===== config.mk =====
export PLATFORM = ihp-sg13g2
export DESIGN_NAME = luhn_uart_sequencer
export DESIGN_NICKNAME = d
export VERILOG_FILES = /design/src/rtl/luhn_pkg.sv /design/src/rtl/luhn_acc.sv /design/src/rtl/luhn_uart_sequencer.sv
export SDC_FILE = /design/constraint.sdc
export NUM_CORES = 1
export LEC_CHECK = 0
export BUFFER_PORTS_ARGS = -buffer_cell sg13g2_buf_2
export CAP_MARGIN = 20
export CORE_MARGIN = 20
export CORE_UTILIZATION = 35
export DETAILED_ROUTE_END_ITERATION = 8
export PLACE_DENSITY = 0.53
export SETUP_SLACK_MARGIN = 0.5
export SLEW_MARGIN = 20
export SYNTH_ARGS = -nofsm -noshare
export SYNTH_HDL_FRONTEND = slang
export SYNTH_SLANG_ARGS = --single-unit

===== constraint.sdc =====
create_clock -name clk -period 1.98 [get_ports clk]
set_input_delay 0.198 -clock clk [delete_from_list [all_inputs] [get_ports clk]]
set_output_delay 0.198 -clock clk [all_outputs]
set_load 0.03 [all_outputs]

===== src/rtl/luhn_pkg.sv =====
// Shared types, ASCII constants and helpers
// for the Luhn UART sequencer.
package luhn_pkg;

    typedef enum logic [1:0] {
        S_IDLE,
        S_COLLECT,
        S_CHECK,
        S_SEND
    } luhn_state_t;

    localparam logic [7:0] CH_ZERO  = 8'h30;
    localparam logic [7:0] CH_NINE  = 8'h39;
    localparam logic [7:0] CH_SPACE = 8'h20;
    localparam logic [7:0] CH_CR    = 8'h0D;
    localparam logic [7:0] CH_LF    = 8'h0A;
    localparam logic [7:0] CH_V     = 8'h56;
    localparam logic [7:0] CH_I     = 8'h49;
    localparam logic [7:0] CH_E     = 8'h45;

    // Doubled digit folded back into 0..9.
    function automatic logic [3:0] luhn_dbl(
        input logic [3:0] d
    );
        logic [4:0] t;
        t = {d, 1'b0};
        if (t > 5'd9) begin
            t = t - 5'd9;
        end
        return t[3:0];
    endfunction

endpackage


===== src/rtl/luhn_acc.sv =====
// Dual mod-10 accumulators: one doubles digits at
// even index, the other at odd index.
module luhn_acc
    import luhn_pkg::*;
(
    input  logic       clk,
    input  logic       rst,
    input  logic       clr,
    input  logic       dv,
    input  logic [3:0] digit,
    input  logic       parity,
    output logic [3:0] sum_e,
    output logic [3:0] sum_o
);

    logic [3:0] base_e;
    logic [3:0] base_o;
    logic [3:0] add_e;
    logic [3:0] add_o;

    function automatic logic [3:0] add10(
        input logic [3:0] a,
        input logic [3:0] b
    );
        logic [4:0] s;
        s = {1'b0, a} + {1'b0, b};
        if (s >= 5'd10) begin
            s = s - 5'd10;
        end
        return s[3:0];
    endfunction

    // Operand selection: clear-and-load starts from zero.
    always_comb begin
        base_e = clr ? 4'd0 : sum_e;
        base_o = clr ? 4'd0 : sum_o;
        add_e  = parity ? digit : luhn_dbl(digit);
        add_o  = parity ? luhn_dbl(digit) : digit;
    end

    // Accumulator registers.
    always_ff @(posedge clk) begin
        if (rst) begin
            sum_e <= 4'd0;
            sum_o <= 4'd0;
        end else if (dv) begin
            sum_e <= add10(base_e, add_e);
            sum_o <= add10(base_o, add_o);
        end else if (clr) begin
            sum_e <= 4'd0;
            sum_o <= 4'd0;
        end
    end

endmodule


===== src/rtl/luhn_uart_sequencer.sv =====
// Collects ASCII digits, runs a streaming Luhn
// check and answers each line with a 3-byte verdict.
module luhn_uart_sequencer
    import luhn_pkg::*;
#(
    parameter int MIN_DIGITS = 13,
    parameter int MAX_DIGITS = 19
) (
    input  logic       clk,
    input  logic       rst,
    input  logic       rx_valid,
    input  logic [7:0] rx_data,
    output logic       tx_valid,
    input  logic       tx_ready,
    output logic [7:0] tx_data,
    output logic       busy,
    output logic       done,
    output logic       halt
);

    localparam logic [4:0] MAX_W = 5'(MAX_DIGITS);
    localparam logic [4:0] MIN_W = 5'(MIN_DIGITS);

    luhn_state_t state_q, state_d;
    logic [4:0]  count_q, count_d;
    logic        err_q, err_d;
    logic [1:0]  idx_q, idx_d;
    logic [7:0]  verdict_q, verdict_d;
    logic        halt_q, halt_d;
    logic        done_q, done_d;

    logic        acc_clr;
    logic        acc_dv;
    logic        acc_par;
    logic [3:0]  sum_e;
    logic [3:0]  sum_o;
    logic [3:0]  sel_sum;
    logic [4:0]  cnt_inc;
    logic        is_digit;
    logic        is_space;
    logic        is_term;

    luhn_acc u_acc (
        .clk    (clk),
        .rst    (rst),
        .clr    (acc_clr),
        .dv     (acc_dv),
        .digit  (rx_data[3:0]),
        .parity (acc_par),
        .sum_e  (sum_e),
        .sum_o  (sum_o)
    );

    // Byte classification and saturating count.
    always_comb begin
        is_digit = (rx_data >= CH_ZERO)
                && (rx_data <= CH_NINE);
        is_space = (rx_data == CH_SPACE);
        is_term  = (rx_data == CH_CR)
                || (rx_data == CH_LF);
        cnt_inc  = (count_q == 5'd31)
                 ? 5'd31 : count_q + 5'd1;
        sel_sum  = count_q[0] ? sum_o : sum_e;
    end

    // Next-state and datapath control.
    always_comb begin
        state_d   = state_q;
        count_d   = count_q;
        err_d     = err_q;
        idx_d     = idx_q;
        verdict_d = verdict_q;
        halt_d    = halt_q;
        done_d    = 1'b0;
        acc_clr   = 1'b0;
        acc_dv    = 1'b0;
        acc_par   = 1'b0;
        unique case (state_q)
            S_IDLE: begin
                if (rx_valid) begin
                    if (is_digit) begin
                        acc_clr = 1'b1;
                        acc_dv  = 1'b1;
                        count_d = 5'd1;
                        err_d   = 1'b0;
                        state_d = S_COLLECT;
                    end else if (!is_space && !is_term) begin
                        err_d   = 1'b1;
                        state_d = S_COLLECT;
                    end
                end
            end
            S_COLLECT: begin
                if (rx_valid) begin
                    if (is_digit) begin
                        acc_dv  = 1'b1;
                        acc_par = count_q[0];
                        count_d = cnt_inc;
                        if (cnt_inc > MAX_W) begin
                            err_d = 1'b1;
                        end
                    end else if (is_term) begin
                        state_d = S_CHECK;
                    end else if (!is_space) begin
                        err_d = 1'b1;
                    end
                end
            end
            S_CHECK: begin
                if (rx_valid) begin
                    halt_d = 1'b1;
                end
                if (err_q || (count_q < MIN_W)) begin
                    verdict_d = CH_E;
                end else if (sel_sum == 4'd0) begin
                    verdict_d = CH_V;
                end else begin
                    verdict_d = CH_I;
                end
                idx_d   = 2'd0;
                state_d = S_SEND;
            end
            S_SEND: begin
                if (rx_valid) begin
                    halt_d = 1'b1;
                end
                if (tx_ready) begin
                    if (idx_q == 2'd2) begin
                        done_d  = 1'b1;
                        err_d   = 1'b0;
                        count_d = 5'd0;
                        idx_d   = 2'd0;
                        state_d = S_IDLE;
                    end else begin
                        idx_d = idx_q + 2'd1;
                    end
                end
            end
            default: state_d = S_IDLE;
        endcase
    end

    // State and control registers.
    always_ff @(posedge clk) begin
        if (rst) begin
            state_q   <= S_IDLE;
            count_q   <= 5'd0;
            err_q     <= 1'b0;
            idx_q     <= 2'd0;
            verdict_q <= 8'd0;
            halt_q    <= 1'b0;
            done_q    <= 1'b0;
        end else begin
            state_q   <= state_d;
            count_q   <= count_d;
            err_q     <= err_d;
            idx_q     <= idx_d;
            verdict_q <= verdict_d;
            halt_q    <= halt_d;
            done_q    <= done_d;
        end
    end

    // Transmit byte selection and status outputs.
    always_comb begin
        tx_valid = (state_q == S_SEND);
        tx_data  = 8'd0;
        if (state_q == S_SEND) begin
            unique case (idx_q)
                2'd0:    tx_data = verdict_q;
                2'd1:    tx_data = CH_CR;
                2'd2:    tx_data = CH_LF;
                default: tx_data = 8'd0;
            endcase
        end
        busy = (state_q != S_IDLE);
        done = done_q;
        halt = halt_q;
    end

endmodule

# Yosys cells after proc, flatten, opt, wreduce, memory -nomap -nowiden
# Cells that the tools add are included.
[word_totals]
wordCells = 119
in_bits = 12
out_inout_bits = 12
register_bits = 28
[classes]
bitwise_logic = 2
n_lt_le_gt_ge = 7
n_eq_ne = 21
n_addsub = 7
muxes = 53
reduce_logical = 20
[op_table]
columns = ["cell", "n"]
rows = [
  ["2-to-1 mux 5 bit", 9],
  ["2-to-1 mux 4 bit", 10],
  ["case mux 8 bit (3 select lines)", 1],
  ["2-to-1 mux 2 bit", 10],
  ["2-to-1 mux 1 bit", 18],
  ["== test 8 x 4 -> 1 bit, second input constant", 2],
  ["case mux 5 bit (3 select lines)", 1],
  ["AND reduction 7 bit", 2],
  ["!= test 2 bit, second input constant", 6],
  ["!= test 3 bit, second input constant", 4],
  ["subtractor 4 bit, second input constant", 3],
  ["adder 4 x 4 -> 5 bit", 2],
  ["greater-or-equal comparator 5 x 4 -> 1 bit, second input constant", 2],
  ["AND reduction 9 bit", 1],
  ["== test 8 x 6 -> 1 bit, second input constant", 1],
  ["greater-or-equal comparator 8 x 6 -> 1 bit, second input constant", 1],
  ["<= comparator 8 x 6 -> 1 bit, second input constant", 1],
  ["2-to-1 mux 8 bit", 1],
  ["case mux 2 bit (4 select lines)", 1],
  ["== test 2 bit, second input constant", 3],
  ["adder 5 x 1 -> 5 bit, second input constant", 1],
  ["== test 5 bit, second input constant", 1],
  ["> comparator 5 x 4 -> 1 bit, second input constant", 1],
  ["> comparator 5 bit, second input constant", 1],
  ["other kinds (17)", 27],
]

# Longest topological paths before layout
# Gate-level depths: netlist (run 1).
[depth]
word_depth = 10
depth_mapped = 15
ltp_nobuf = 11

# Cells and area by module
# From an unflattened synthesis (run 1), not the netlist that was laid out.
[unflattened]
cells_unflattened = 354
area_unflattened_um2 = 4401.3
[by_module_without_submodules]
columns = ["module", "cells_per_inst", "seq_area_each_um2", "area_each_um2", "n_inst"]
rows = [
  ["luhn_acc", 213, 391.9, 2412.8, 1],
  ["luhn_uart_sequencer", 141, 832.8, 1988.5, 1],
]

# Worst setup path before layout (run 1)
# Ideal clock, no wire load.
[synth_path]
path_kind = "register -> register"
startpoint = "reg state_q[0]"
endpoint = "reg u_acc.sum_e[1]"
required_time_ns = 1.859
path_stages_with_launch = 15
setup_ns = 0.121
synth_period_minus_slack_ns = 2.062
slack_ns = -0.082
t_arrival_ns = 1.941
path_buffers = 3
cell_sequence = "dfrbpq_1 -> buf_16 -> nor2b_2 -> and4_1 -> buf_8 -> mux2_2 -> and4_1 -> buf_8 -> xnor2_1 -> a221oi_1 -> nor3_2 -> or4_1 -> nand4_1 -> nor4_1 -> nand3b_1"
[synth_via]
elab_chain_cells = 7
word_cells_on_any_way = 13
cone_classes = "2 x add/sub; 1 x order compare; 1 x eq/ne; 7 x mux; 2 x reduce/logical"
[synth_lines]
columns = ["item", "line", "source"]
rows = [
  ["from (decl)", "luhn_uart_sequencer.sv:24", "luhn_state_t state_q, state_d;"],
  ["from (signal assigned)", "luhn_uart_sequencer.sv:154", "state_q <= state_d;"],
  ["== test 2 x 1 -> 1 bit or logical NOT 2 bit (tied branches)", "luhn_uart_sequencer.sv:78", "unique case (state_q)"],
  ["2-to-1 mux 1 bit", "luhn_uart_sequencer.sv:78", ""],
  ["2-to-1 mux 4 bit (on tied branches)", "--", ""],
  ["adder 4 x 4 -> 5 bit", "luhn_acc.sv:26", "s = {1'b0, a} + {1'b0, b};"],
  ["subtractor 4 bit or greater-or-equal comparator 5 x 4 -> 1 bit (tied branches)", "luhn_acc.sv:28, luhn_acc.sv:27", ""],
  ["2-to-1 mux 4 bit", "luhn_acc.sv:27", "if (s >= 5'd10) begin"],
  ["2-to-1 mux 4 bit (*)", "luhn_acc.sv:46", "end else if (dv) begin"],
  ["to (signal assigned)", "luhn_acc.sv:47", "sum_e <= add10(base_e, add_e);"],
  ["to (decl)", "luhn_acc.sv:12", "output logic [3:0] sum_e,"],
]
# Mark *: on every way between the ends. The rest lies on a longest branch, timed or not.
# A chain may end at the register's enable or synchronous reset.

# Worst setup path after layout (run 1)
[layout_path]
startpoint = "reg state_q[0]"
endpoint = "reg u_acc.sum_o[1]"
[layout_via]
elab_chain_cells = 7
word_cells_on_any_way = 13
cone_classes = "2 x add/sub; 1 x order compare; 1 x eq/ne; 7 x mux; 2 x reduce/logical"
[layout_lines]
columns = ["item", "line", "source"]
rows = [
  ["== test 2 x 1 -> 1 bit or logical NOT 2 bit (tied branches)", "luhn_uart_sequencer.sv:78", ""],
  ["2-to-1 mux 1 bit", "luhn_uart_sequencer.sv:78", ""],
  ["2-to-1 mux 4 bit (on tied branches)", "--", ""],
  ["adder 4 x 4 -> 5 bit", "luhn_acc.sv:26", ""],
  ["subtractor 4 bit or greater-or-equal comparator 5 x 4 -> 1 bit (tied branches)", "luhn_acc.sv:28, luhn_acc.sv:27", ""],
  ["2-to-1 mux 4 bit", "luhn_acc.sv:27", ""],
  ["2-to-1 mux 4 bit (*)", "luhn_acc.sv:46", ""],
  ["to (signal assigned)", "luhn_acc.sv:48", "sum_o <= add10(base_o, add_o);"],
  ["to (decl)", "luhn_acc.sv:13", "output logic [3:0] sum_o"],
]
# Marked as above.

==> summary.txt, run 1 <==
Status: finished with violations
Failing checks: negative setup slack
H-tree depth: 2
Worst hold-check path type: in -> reg
Fin cells: 536
GRT Residual Overflow: 0
Minimum clock period: 1.98 ns
Pleak: 478 nW
Dominant cells by area after synthesis: dfrbpq_1 (25%), o21ai_1 (8.6%), a21oi_1 (6.8%)
Via count: 3138
Port bufs: 21
Clock Tree Root: buf_4
Starting Density: 36.9%
Core box area: 13400 sq um
Die area: 25300 sq um
Routability-driven placement congestion ratio: 0.491
Number of library cell types mapped by synthesis: 37
1st-pass router iterations: 4
Max-slew headroom: 90.2%
RSZ-0062 raised after global routing: true
Setup WS post-layout: -0.00491 ns
R2r setup slk: -0.005 ns
Data arrival, critical path: 2.06 ns
Dpl cells: 508
Vias per inst: 5.85
Rows: 30
Power Dens Cells: 192 nW/um^2
CTS tree: done
Leading area contributor after synthesis: dfrbpq_1
DRT Wirelength: 11400 microns
R2R depth: 13
Clock skew: 0.00242 ns
Seq cells post-synth: 25
Clk sinks: 25
Initial antenna violation count: 0
Initial DRC count: 141
Cells after synthesis: 414
Worst reg2reg startpoint: state_q[0]
DRC errors left: 0
Register area share after synthesis: 24.7%
Largest net degree at the start of global routing: 9
Fin Setup TNS: -0.00491 ns
Crit start category: flop
Area delta synth->final: 20.6%
Clock-pin slew of the registers on the worst-case setup and hold paths: 0.05 ns
Crit path from: state_q[0]
First-pass GRT wire length: 18600 microns
Fin util: 44.5%
Pins over their fanout limit: 0
CTS max path bufs: 2
CP Class: reg -> reg
Post-DR wirelength/cell: 21.3 microns
Tcrit/Tclk final: 100%
Die W: 159 microns
Hold Fails Final Rpt: 0
Yosys warns: 1
Top-level port count: 24
Final ANT Viol Nets: 0
Mapped Area: 4970 sq um
Max VDD drop: 3.99 mV
Number of diodes: 0
CP Max Fanout: 5
Hpwl dp: 9060 microns
Final slew viol count: 0
Max Cap Violations: 0
Net count reported at finish: 547
Total length of routed Metal4 wires: 278 microns
Pre-CTS setup slack: -0.0917 ns
Commonest cells post-synth: o21ai_1 (47), nor2_1 (43), nand2_1 (38), a21oi_1 (37), buf_1 (31)
Routed Metal3 length: 4950 microns
GR Util All Layers: 6.09%
Vias in the first global route: 3071
Worst setup EP type: flop
Syn Area/Cell: 12.0 sq um
Yosys top cell area share: 24.7%
Die H: 159 microns
Top-count cell post-synth: o21ai_1
Main synth FF type: dfrbpq_1
Worst-skew pair later-pin latency: 0.20 ns
Routed length on Metal2: 6170 microns
Final setup viols: 1
Slew @ Worst Pin: 0.245 ns
RR Endpoint: u_acc.sum_o[1]
Max frequency: 504 MHz
Setup crit end: u_acc.sum_o[1]
Well-Tap Cells: 0
Share of layout cells above drive strength 1: 13.6%
Total CTS buffers: 5
Worst endpoint required time: 2.06 ns
==> cell type report <==
type	instances	area, sq um
multi-input cells	327	3290
inverters	17	92.5
flip-flops and latches	25	1230
tie cells	27	196
fillers	907	7460
clock inverters	3	16.3
repair buffers	132	1100
clock buffers	5	72.6
==> worst max-delay path: stages (launching register included) <==
cell,delay (ns)
dfrbpq_2,0.19
nor2b_2,0.15
and4_2,0.24
buf_1,0.09
a21oi_2,0.09
buf_2,0.11
o21ai_1,0.12
mux2_1,0.13
a21o_1,0.14
nand2_2,0.07
a221oi_1,0.14
nand4_1,0.14
mux2_1,0.17
a21oi_2,0.06
==> timing repair <==
action                     in CTS  in global routing
pin swaps                      10                 11
setup endpoints to repair      20                 15
setup buffers                   9                 11
resized for setup              10                 14
hold buffers                    0                  0
==> cells in the final DEF (no fill, tap or decap), types with 6 or more instances in the layout <==
master	count
nor2b_1	8
nor2_1	40
nand2b_1	9
o21ai_1	47
buf_1	90
nor2_2	6
inv_1	20
xnor2_1	7
or2_1	6
buf_4	9
a21oi_1	35
and2_1	21
dfrbpq_1	24
buf_2	35
tiehi	25
nor3_1	12
mux2_1	14
nand2_1	37
a22oi_1	15
nand3_1	15
a221oi_1	11
nand4_1	7
==> how the worst min path moves through the flow <==
| stage | from | end | slack [ns] | cells after the start |
|---|---|---|---|---|
| final | rst | u_acc.sum_e[2] | 0.14 | 2 |
| after CTS | rst | u_acc.sum_e[2] | 0.13 | 2 |
| after global routing | rst | u_acc.sum_e[2] | 0.13 | 2 |
| after global placement | count_q[3] | count_q[3] | 0.28 | 2 |
| after floorplan | count_q[3] | count_q[3] | 0.27 | 2 |
| after detailed placement | verdict_q[6] | verdict_q[6] | 0.28 | 2 |
==> state kept, by name, indices dropped and copies added, names as in the netlist <==
register / count
err_q: 1
u_acc.sum_e: 4
done: 1
idx_q: 2
state_q: 2
halt: 1
u_acc.sum_o: 4
count_q: 5
verdict_q: 5
==> cells by family (layout without fill, tap and decap cells) <==
logic type                count (synthesis)  in the layout  share of synthesized area, %
DFF                                      25             25                          24.7
AOI/OAI and AO/OA                       116            116                          23.4
and+or+nand+nor                         189            189                          33.6
other                                     2             27                         0.292
muxes                                    15             15                          5.52
buffers and inverters                    60            157                          10.5
xor gates and xnor gates                  7              7                          2.05
==> power by group <==
part	switching [W]	total [W]	internal [W]
clock network	0.000119	0.000218	0.0000982
logic	0.000136	0.000236	0.0000994
registers	0.00000529	0.000694	0.000689
total	0.000261	0.00115	0.000886
==> metal layers <==
layer	share of wire, %	up-vias	GRT usage [%]
Metal1	-	1675	-
Metal2	54	1414	15.4
Metal3	43	49	9.65
Metal4	2.4	0	0
Metal5	0	-	0
==> through the flow <==
stage	hold slack (ns)	power (W)	area [sq um]
global placement	0.282	0.000925	5640
global route	0.129	0.00120	5990
CTS	0.133	0.00115	5840
finish	0.142	0.00115	5990
detailed placement	0.282	0.000927	5640
floorplan	0.268	0.000865	5170
(Power assumes the default switching activity.)
==> run 2: changes to the inputs <==
--- a/config.mk
+++ b/config.mk
@@ -15,4 +15,5 @@
 export SLEW_MARGIN = 20
 export SYNTH_ARGS = -nofsm -noshare
 export SYNTH_HDL_FRONTEND = slang
+export SYNTH_HIERARCHICAL = 1
 export SYNTH_SLANG_ARGS = --single-unit
==> run 2 against run 1 <==
Against the previous run: the flow now finishes without violations; first-iteration DRC count decreased by 16%; final cell count decreased by 4.1%; worst hold slack improved by 0.056 ns; global-route usage decreased by 0.23 points; utilization increased by 4.1 points; routed wire length decreased by 11%; via count decreased by 6.9%; power decreased by 4.7%; clock power decreased by 3%.
==> summary.txt, run 2 <==
Register area share after synthesis: 27.8% (+3.2 points)
Dominant cells by area after synthesis: dfrbpq_1 (28%), a21oi_1 (8.0%), o21ai_1 (6.4%)
Top-count cell post-synth: a21oi_1
Starting Density: 37.2% (+0.25 points)
Status: finished, final reports clean
Rows: 28 (-6.7%)
Commonest cells post-synth: a21oi_1 (39), nor2_1 (38), o21ai_1 (31), nand2_1 (27), dfrbpq_1 (25)
Fin util: 48.7% (+4.1 points)
Leading area contributor after synthesis: dfrbpq_1
Die W: 152 microns (-4.4%)
Crit path from: rx_data[2]
RSZ-0062 raised after global routing: true
Core box area: 11800 sq um (-12%)
Max-slew headroom: 87.6% (-2.7 points)
Worst hold-check path type: in -> reg
Well-Tap Cells: 0 (unchanged)
Largest net degree at the start of global routing: 9 (unchanged)
Final slew viol count: 0 (unchanged)
H-tree depth: 2 (unchanged)
Tcrit/Tclk final: 98.2% (-2.0 points)
Most common cell after layout, fill and taps aside: buf_1
Number of library cell types mapped by synthesis: 37 (unchanged)
Pins over their fanout limit: 0 (unchanged)
Max frequency: 514 MHz (+2.0%)
Filler instances: 784 (-14%)
Final Hold Slack: 0.198 ns (+0.0557 ns)
CTS max path bufs: 2 (unchanged)
Worst setup EP type: flop
Port bufs: 21 (unchanged)
Max Cap Violations: 0 (unchanged)
Via count: 2921 (-6.9%)
Routability-driven placement congestion ratio: 0.529 (+7.8%)
Power Dens Cells: 190 nW/um^2 (-0.90%)
Syn Area/Cell: 12.4 sq um (+3.7%)
Worst reg2reg startpoint: state_q[1]
Worst-skew pair later-pin latency: 0.19 ns (about the same)
Die area: 23100 sq um (-8.6%)
Pleak: 392 nW (-18%)
Area delta synth->final: 30.8%
Total CTS buffers: 5 (unchanged)
GR Util All Layers: 5.85% (-0.23 points)
Share of layout cells above drive strength 1: 16.0% (+2.3 points)
Clock Tree Root: buf_4
Number of diodes: 0 (unchanged)
Worst endpoint required time: 2.04 ns (-0.02 ns)
DRT Wirelength: 10100 microns (-11%)
1st-pass router iterations: 4 (unchanged)
Main synth FF type: dfrbpq_1
Crit start category: input pin
# hold bufs at CTS: 0 (unchanged)
Initial antenna violation count: 0 (unchanged)
Hold Fails Final Rpt: 0 (unchanged)
Net count reported at finish: 525 (-4.0%)
Final ANT Viol Nets: 0 (unchanged)
Top-level port count: 24 (unchanged)
CTS tree: done
Clk sinks: 25 (unchanged)
Yosys top cell area share: 27.8% (+3.2 points)
GRT Residual Overflow: 0 (unchanged)
Die H: 152 microns (-4.4%)
CP Max Fanout: 7 (+2)
Vias in the first global route: 2974 (-3.2%)
DRC errors left: 0 (unchanged)
Initial DRC count: 119 (-16%)
Minimum clock period: 1.95 ns (-0.0396 ns)
Post-DR wirelength/cell: 19.6 microns (-7.7%)
Yosys warns: 4 (+3)
Hold_sp: rst
Cells after synthesis: 354 (-14%)
Clock-pin slew of the registers on the worst-case setup and hold paths: 0.05 ns (about the same)
Seq cells post-synth: 25 (unchanged)
Max VDD drop: 3.15 mV (-21%)
Vias per inst: 5.68 (-2.9%)
CP Class: in -> reg
Data arrival, critical path: 2.00 ns (-0.06 ns)
Finished Cell Area: 5760 sq um (-3.8%)
Cell Area, Placed: 5420 sq um (-3.9%)
Slew @ Worst Pin: 0.311 ns (+0.0666 ns)
Hpwl dp: 8020 microns (-11%)
Mapped Area: 4400 sq um (-11%)
First-pass GRT wire length: 16700 microns (-10%)
Clock skew: 0.00220 ns (-0.000226 ns)
Commonest non-fill, non-tap cells in the layout: buf_1 (111), a21oi_1 (33), buf_2 (33)
Final setup viols: 0 (-1)
Top Registers: count_q (5), verdict_q (5)
==> run 2: critical path, cell delays in order <==
cell and delay (ns):
buf_2 0.06, o21ai_1 0.18, and4_1 0.20, nand2_2 0.08
inv_4 0.03, and3_2 0.16, buf_8 0.10, nor2b_2 0.03
buf_1 0.07, a21oi_2 0.10, nand3_1 0.16, buf_1 0.11
buf_1 0.07, buf_2 0.08, nand2_2 0.03, a22oi_1 0.07
nor2_1 0.09, nor4_2 0.06, a221oi_1 0.13
==> run 2: cell families after synthesis <==
group	synth area share, %
multiplexers	2.47
flip-flops	27.8
buffers and inverters	7.01
other	0.495
AND/OR/NAND/NOR	36.6
AO/OA/AOI/OAI	22.6
XOR/XNOR	2.97
==> run 2: through the flow <==
step           setup slack (ns)  TNS, ns  instances  total power (W)
6_report                 0.0347        0        514          0.00109
5_1_grt                  -0.124   -0.511        514          0.00114
4_1_cts                  0.0604        0        506          0.00109
3_5_place_dp             -0.197   -0.955        486         0.000873
3_3_place_gp             -0.130   -0.604        486         0.000872
2_1_floorplan            -0.100   -0.100        378         0.000811
==> run 2: worst paths after layout <==
| kind | slack, ns | depth (start not counted) | to |
|---|---|---|---|
| worst max-delay path | 0.03 | 19 | u_acc/sum_e[2] |
| worst min-delay path | 0.20 | 2 | state_q[1] |
| worst max register to register | 0.04 | 18 | u_acc/sum_e[2] |
| worst min register to register | 0.30 | 2 | verdict_q[6] |
==> run 2: routing by layer <==
metal	vias to the layer above	global-route usage (%)	wire length (microns)
Metal5	-	0	0
Metal3	48	9.68	4610
Metal1	1563	-	-
Metal4	0	0	231
Metal2	1310	14.3	5260
==> run 2: final cells by class <==
| cell class | count | area [sq um] | area share, % |
|---|---|---|---|
| multi-input combinational | 291 | 2990 | 51.9 |
| timing repair buffer | 147 | 1170 | 20.3 |
| tie | 27 | 196 | 3.40 |
| inverter | 16 | 94.3 | 1.64 |
| sequential | 25 | 1230 | 21.3 |
| clock inverter | 3 | 16.3 | 0.284 |
| clock buffer | 5 | 72.6 | 1.26 |
==> run 2: power by group <==
group	switching (W)	total, W	internal [W]
registers	0.00000168	0.000687	0.000686
logic	0.000111	0.000194	0.0000825
clock network	0.000114	0.000212	0.0000980
==> run 2: what timing repair did <==
item | CTS | global route
gates resized for setup | 13 | 12
setup buffers | 12 | 8
endpoints found under the setup margin | 6 | 8
pin swaps | 16 | 26
hold endpoints to repair | 0 | 0
==> run 3: changes to the inputs <==
==> constraint.sdc (replaced) <==
create_clock -name clk -period 1.98 [get_ports clk]
set_input_delay 0 -clock clk [delete_from_list [all_inputs] [get_ports clk]]
set_output_delay 0 -clock clk [all_outputs]
set_load 0.03 [all_outputs]
==> run 3 against run 2 <==
Against the previous run: the run now ends with negative setup slack unresolved; combinational power is 3% lower; via count hardly changed; clock skew rose by 0.00055 ns; sequential power hardly changed; utilization is 0.11 points higher; setup slack worse by 0.048 ns; final cell count shrank 2.1%; fmax is 2.4% lower; register-to-register slack lost 0.05 ns; largest cell class unchanged.
==> summary.txt, run 3 (same netlist as run 2, synthesis figures left out) <==
Status: finished with violations
Failing checks: negative setup slack
Most common cell after layout, fill and taps aside: buf_1
Setup WS post-layout: -0.0133 ns (-0.0481 ns)
Register area: 1230 sq um (unchanged)
Hold Fails Final Rpt: 0 (unchanged)
First-pass GRT wire length: 16000 microns (-4.3%)
Port bufs: 21 (unchanged)
Design Power: 0.00109 W (-0.38%)
Clock skew: 0.00275 ns (+0.000554 ns)
Largest net degree at the start of global routing: 9 (unchanged)
Tcrit/Tclk final: 101% (+2.4 points)
Final ANT Viol Nets: 0 (unchanged)
Pins over their fanout limit: 0 (unchanged)
Pleak: 395 nW (+0.72%)
Worst endpoint required time: 2.05 ns (about the same)
Die H: 152 microns (unchanged)
Well-Tap Cells: 0 (unchanged)
1st-pass router iterations: 4 (unchanged)
Initial antenna violation count: 0 (unchanged)
Die W: 152 microns (unchanged)
Area of the multi-input gates: 3010 sq um (+0.91%)
Top Registers: count_q (5), verdict_q (5)
Area delta synth->final: 31.1%
RSZ-0062 raised after global routing: true
Core box area: 11800 sq um (unchanged)
Via count: 2919 (-0.068%)
Starting Density: 37.2% (unchanged)
Worst hold-check path type: in -> reg
Clock-pin slew of the registers on the worst-case setup and hold paths: 0.05 ns (about the same)
Worst-skew pair later-pin latency: 0.19 ns (about the same)
Initial DRC count: 139 (+17%)
DRT Wirelength: 10000 microns (-0.54%)
Data arrival, critical path: 2.06 ns (+0.06 ns)
Commonest non-fill, non-tap cells in the layout: buf_1 (96), buf_2 (34), o21ai_1 (31), a21oi_1 (31), nor2_1 (30)
Power Dens Cells: 189 nW/um^2 (-0.60%)
Max VDD drop: 3.12 mV (-0.85%)
GRT Residual Overflow: 0 (unchanged)
Slew @ Worst Pin: 0.287 ns (-0.0247 ns)
CTS max path bufs: 2 (unchanged)
CTS tree: done
Total CTS buffers: 5 (unchanged)
Finished Cell Area: 5770 sq um (+0.22%)
CP Class: reg -> reg
Clk sinks: 25 (unchanged)
Final setup viols: 3 (+3)
Max-slew headroom: 88.6% (+0.99 points)
Post-DR wirelength/cell: 20.0 microns (+1.6%)
CP Max Fanout: 6 (-1)
DRC errors left: 0 (unchanged)
Vias in the first global route: 2786 (-6.3%)
Rows: 28 (unchanged)
Routability-driven placement congestion ratio: 0.530 (+0.17%)
H-tree depth: 2 (unchanged)
Share of layout cells above drive strength 1: 17.9% (+1.9 points)
Vias per inst: 5.80 (+2.1%)
Cell Area, Placed: 5030 sq um (-7.1%)
Number of diodes: 0 (unchanged)
Final Hold Slack: 0.0259 ns (-0.172 ns)
GR Util All Layers: 5.69% (-0.17 points)
Max frequency: 502 MHz (-2.4%)
Clock Tree Root: buf_4
Crit start category: flop
Top-level port count: 24 (unchanged)
Filler instances: 772 (-1.5%)
Max Cap Violations: 0 (unchanged)
Net count reported at finish: 514 (-2.1%)
Die area: 23100 sq um (unchanged)
Final slew viol count: 0 (unchanged)
Hpwl dp: 7470 microns (-6.9%)
Worst setup EP type: flop
Minimum clock period: 1.99 ns (+0.0481 ns)
## run 3: cell count changes in the layout (fill, tap and decap cells not counted), moves of 2 or more
cell     before  now
nor2_2        7    9
buf_1       111   96
nor3_1       14   11
nor2b_2       4    1
nor3_2        4    7
a21oi_1      33   31
nor2b_1      11   14
a21oi_2      12   14
buf_8         2    5
nor2_1       32   30
## run 3: timing repair
| action | in CTS | in global routing |
|---|---|---|
| hold endpoints to repair | 1 | 0 |
| resized for setup | 22 | 18 |
| hold buffers | 1 | 0 |
| setup endpoints to repair | 6 | 13 |
| setup buffers | 41 | 15 |
| pin swaps | 25 | 33 |
## run 3: metal layers
layer   wire (microns)  track usage (%)
Metal4             430           0.0786
Metal2            5220             14.2
Metal3            4390             9.11
Metal5               0                0
## run 3: worst paths after layout
check                                       to  cells after the start  slack [ns]  startpoint
worst min register to register            halt                      2        0.29        halt
worst max-delay path            u_acc/sum_o[1]                     15       -0.01  state_q[1]
worst min-delay path                state_q[1]                      3        0.03    rx_valid
worst max register to register  u_acc/sum_o[1]                     15       -0.01  state_q[1]
## run 3: layout make-up
type	count	share of cell area, %
Clock buffer	5	1.26
Inverter	16	1.85
Clock inverter	3	0.283
Multi-Input combinational cell	291	52.2
Tie cell	27	3.40
Sequential cell	25	21.3
Timing Repair Buffer	136	19.7
## run 3: where the power goes
group	internal, W	total [W]	switching [W]
clock	0.0000980	0.000212	0.000114
sequential	0.000686	0.000688	0.00000215
combinational	0.0000783	0.000189	0.000111
total	0.000862	0.00109	0.000227
## run 3: critical path, cell delays in order, from the launching register on
cell	delay [ns]
dfrbpq_2	0.19
nor2b_2	0.06
and4_1	0.16
nand2_2	0.08
inv_4	0.03
and3_2	0.18
o21ai_1	0.08
a22oi_1	0.12
nand3b_1	0.18
buf_1	0.11
buf_2	0.10
nor2_2	0.08
a221oi_1	0.16
xor2_1	0.13
o21ai_1	0.10
a21oi_1	0.08
## run 3: through the flow
stage | setup TNS, ns | util (%) | worst slack [ns] | std cells
global placement | -0.0105 | 42.5 | -0.0105 | 438
floorplan | -0.0244 | - | -0.0244 | 378
detailed placement | -0.152 | 42.5 | -0.0902 | 438
CTS | 0 | 46.8 | 0.0347 | 488
finish | -0.0188 | 48.8 | -0.0133 | 503
global route | -0.881 | 48.8 | -0.168 | 503
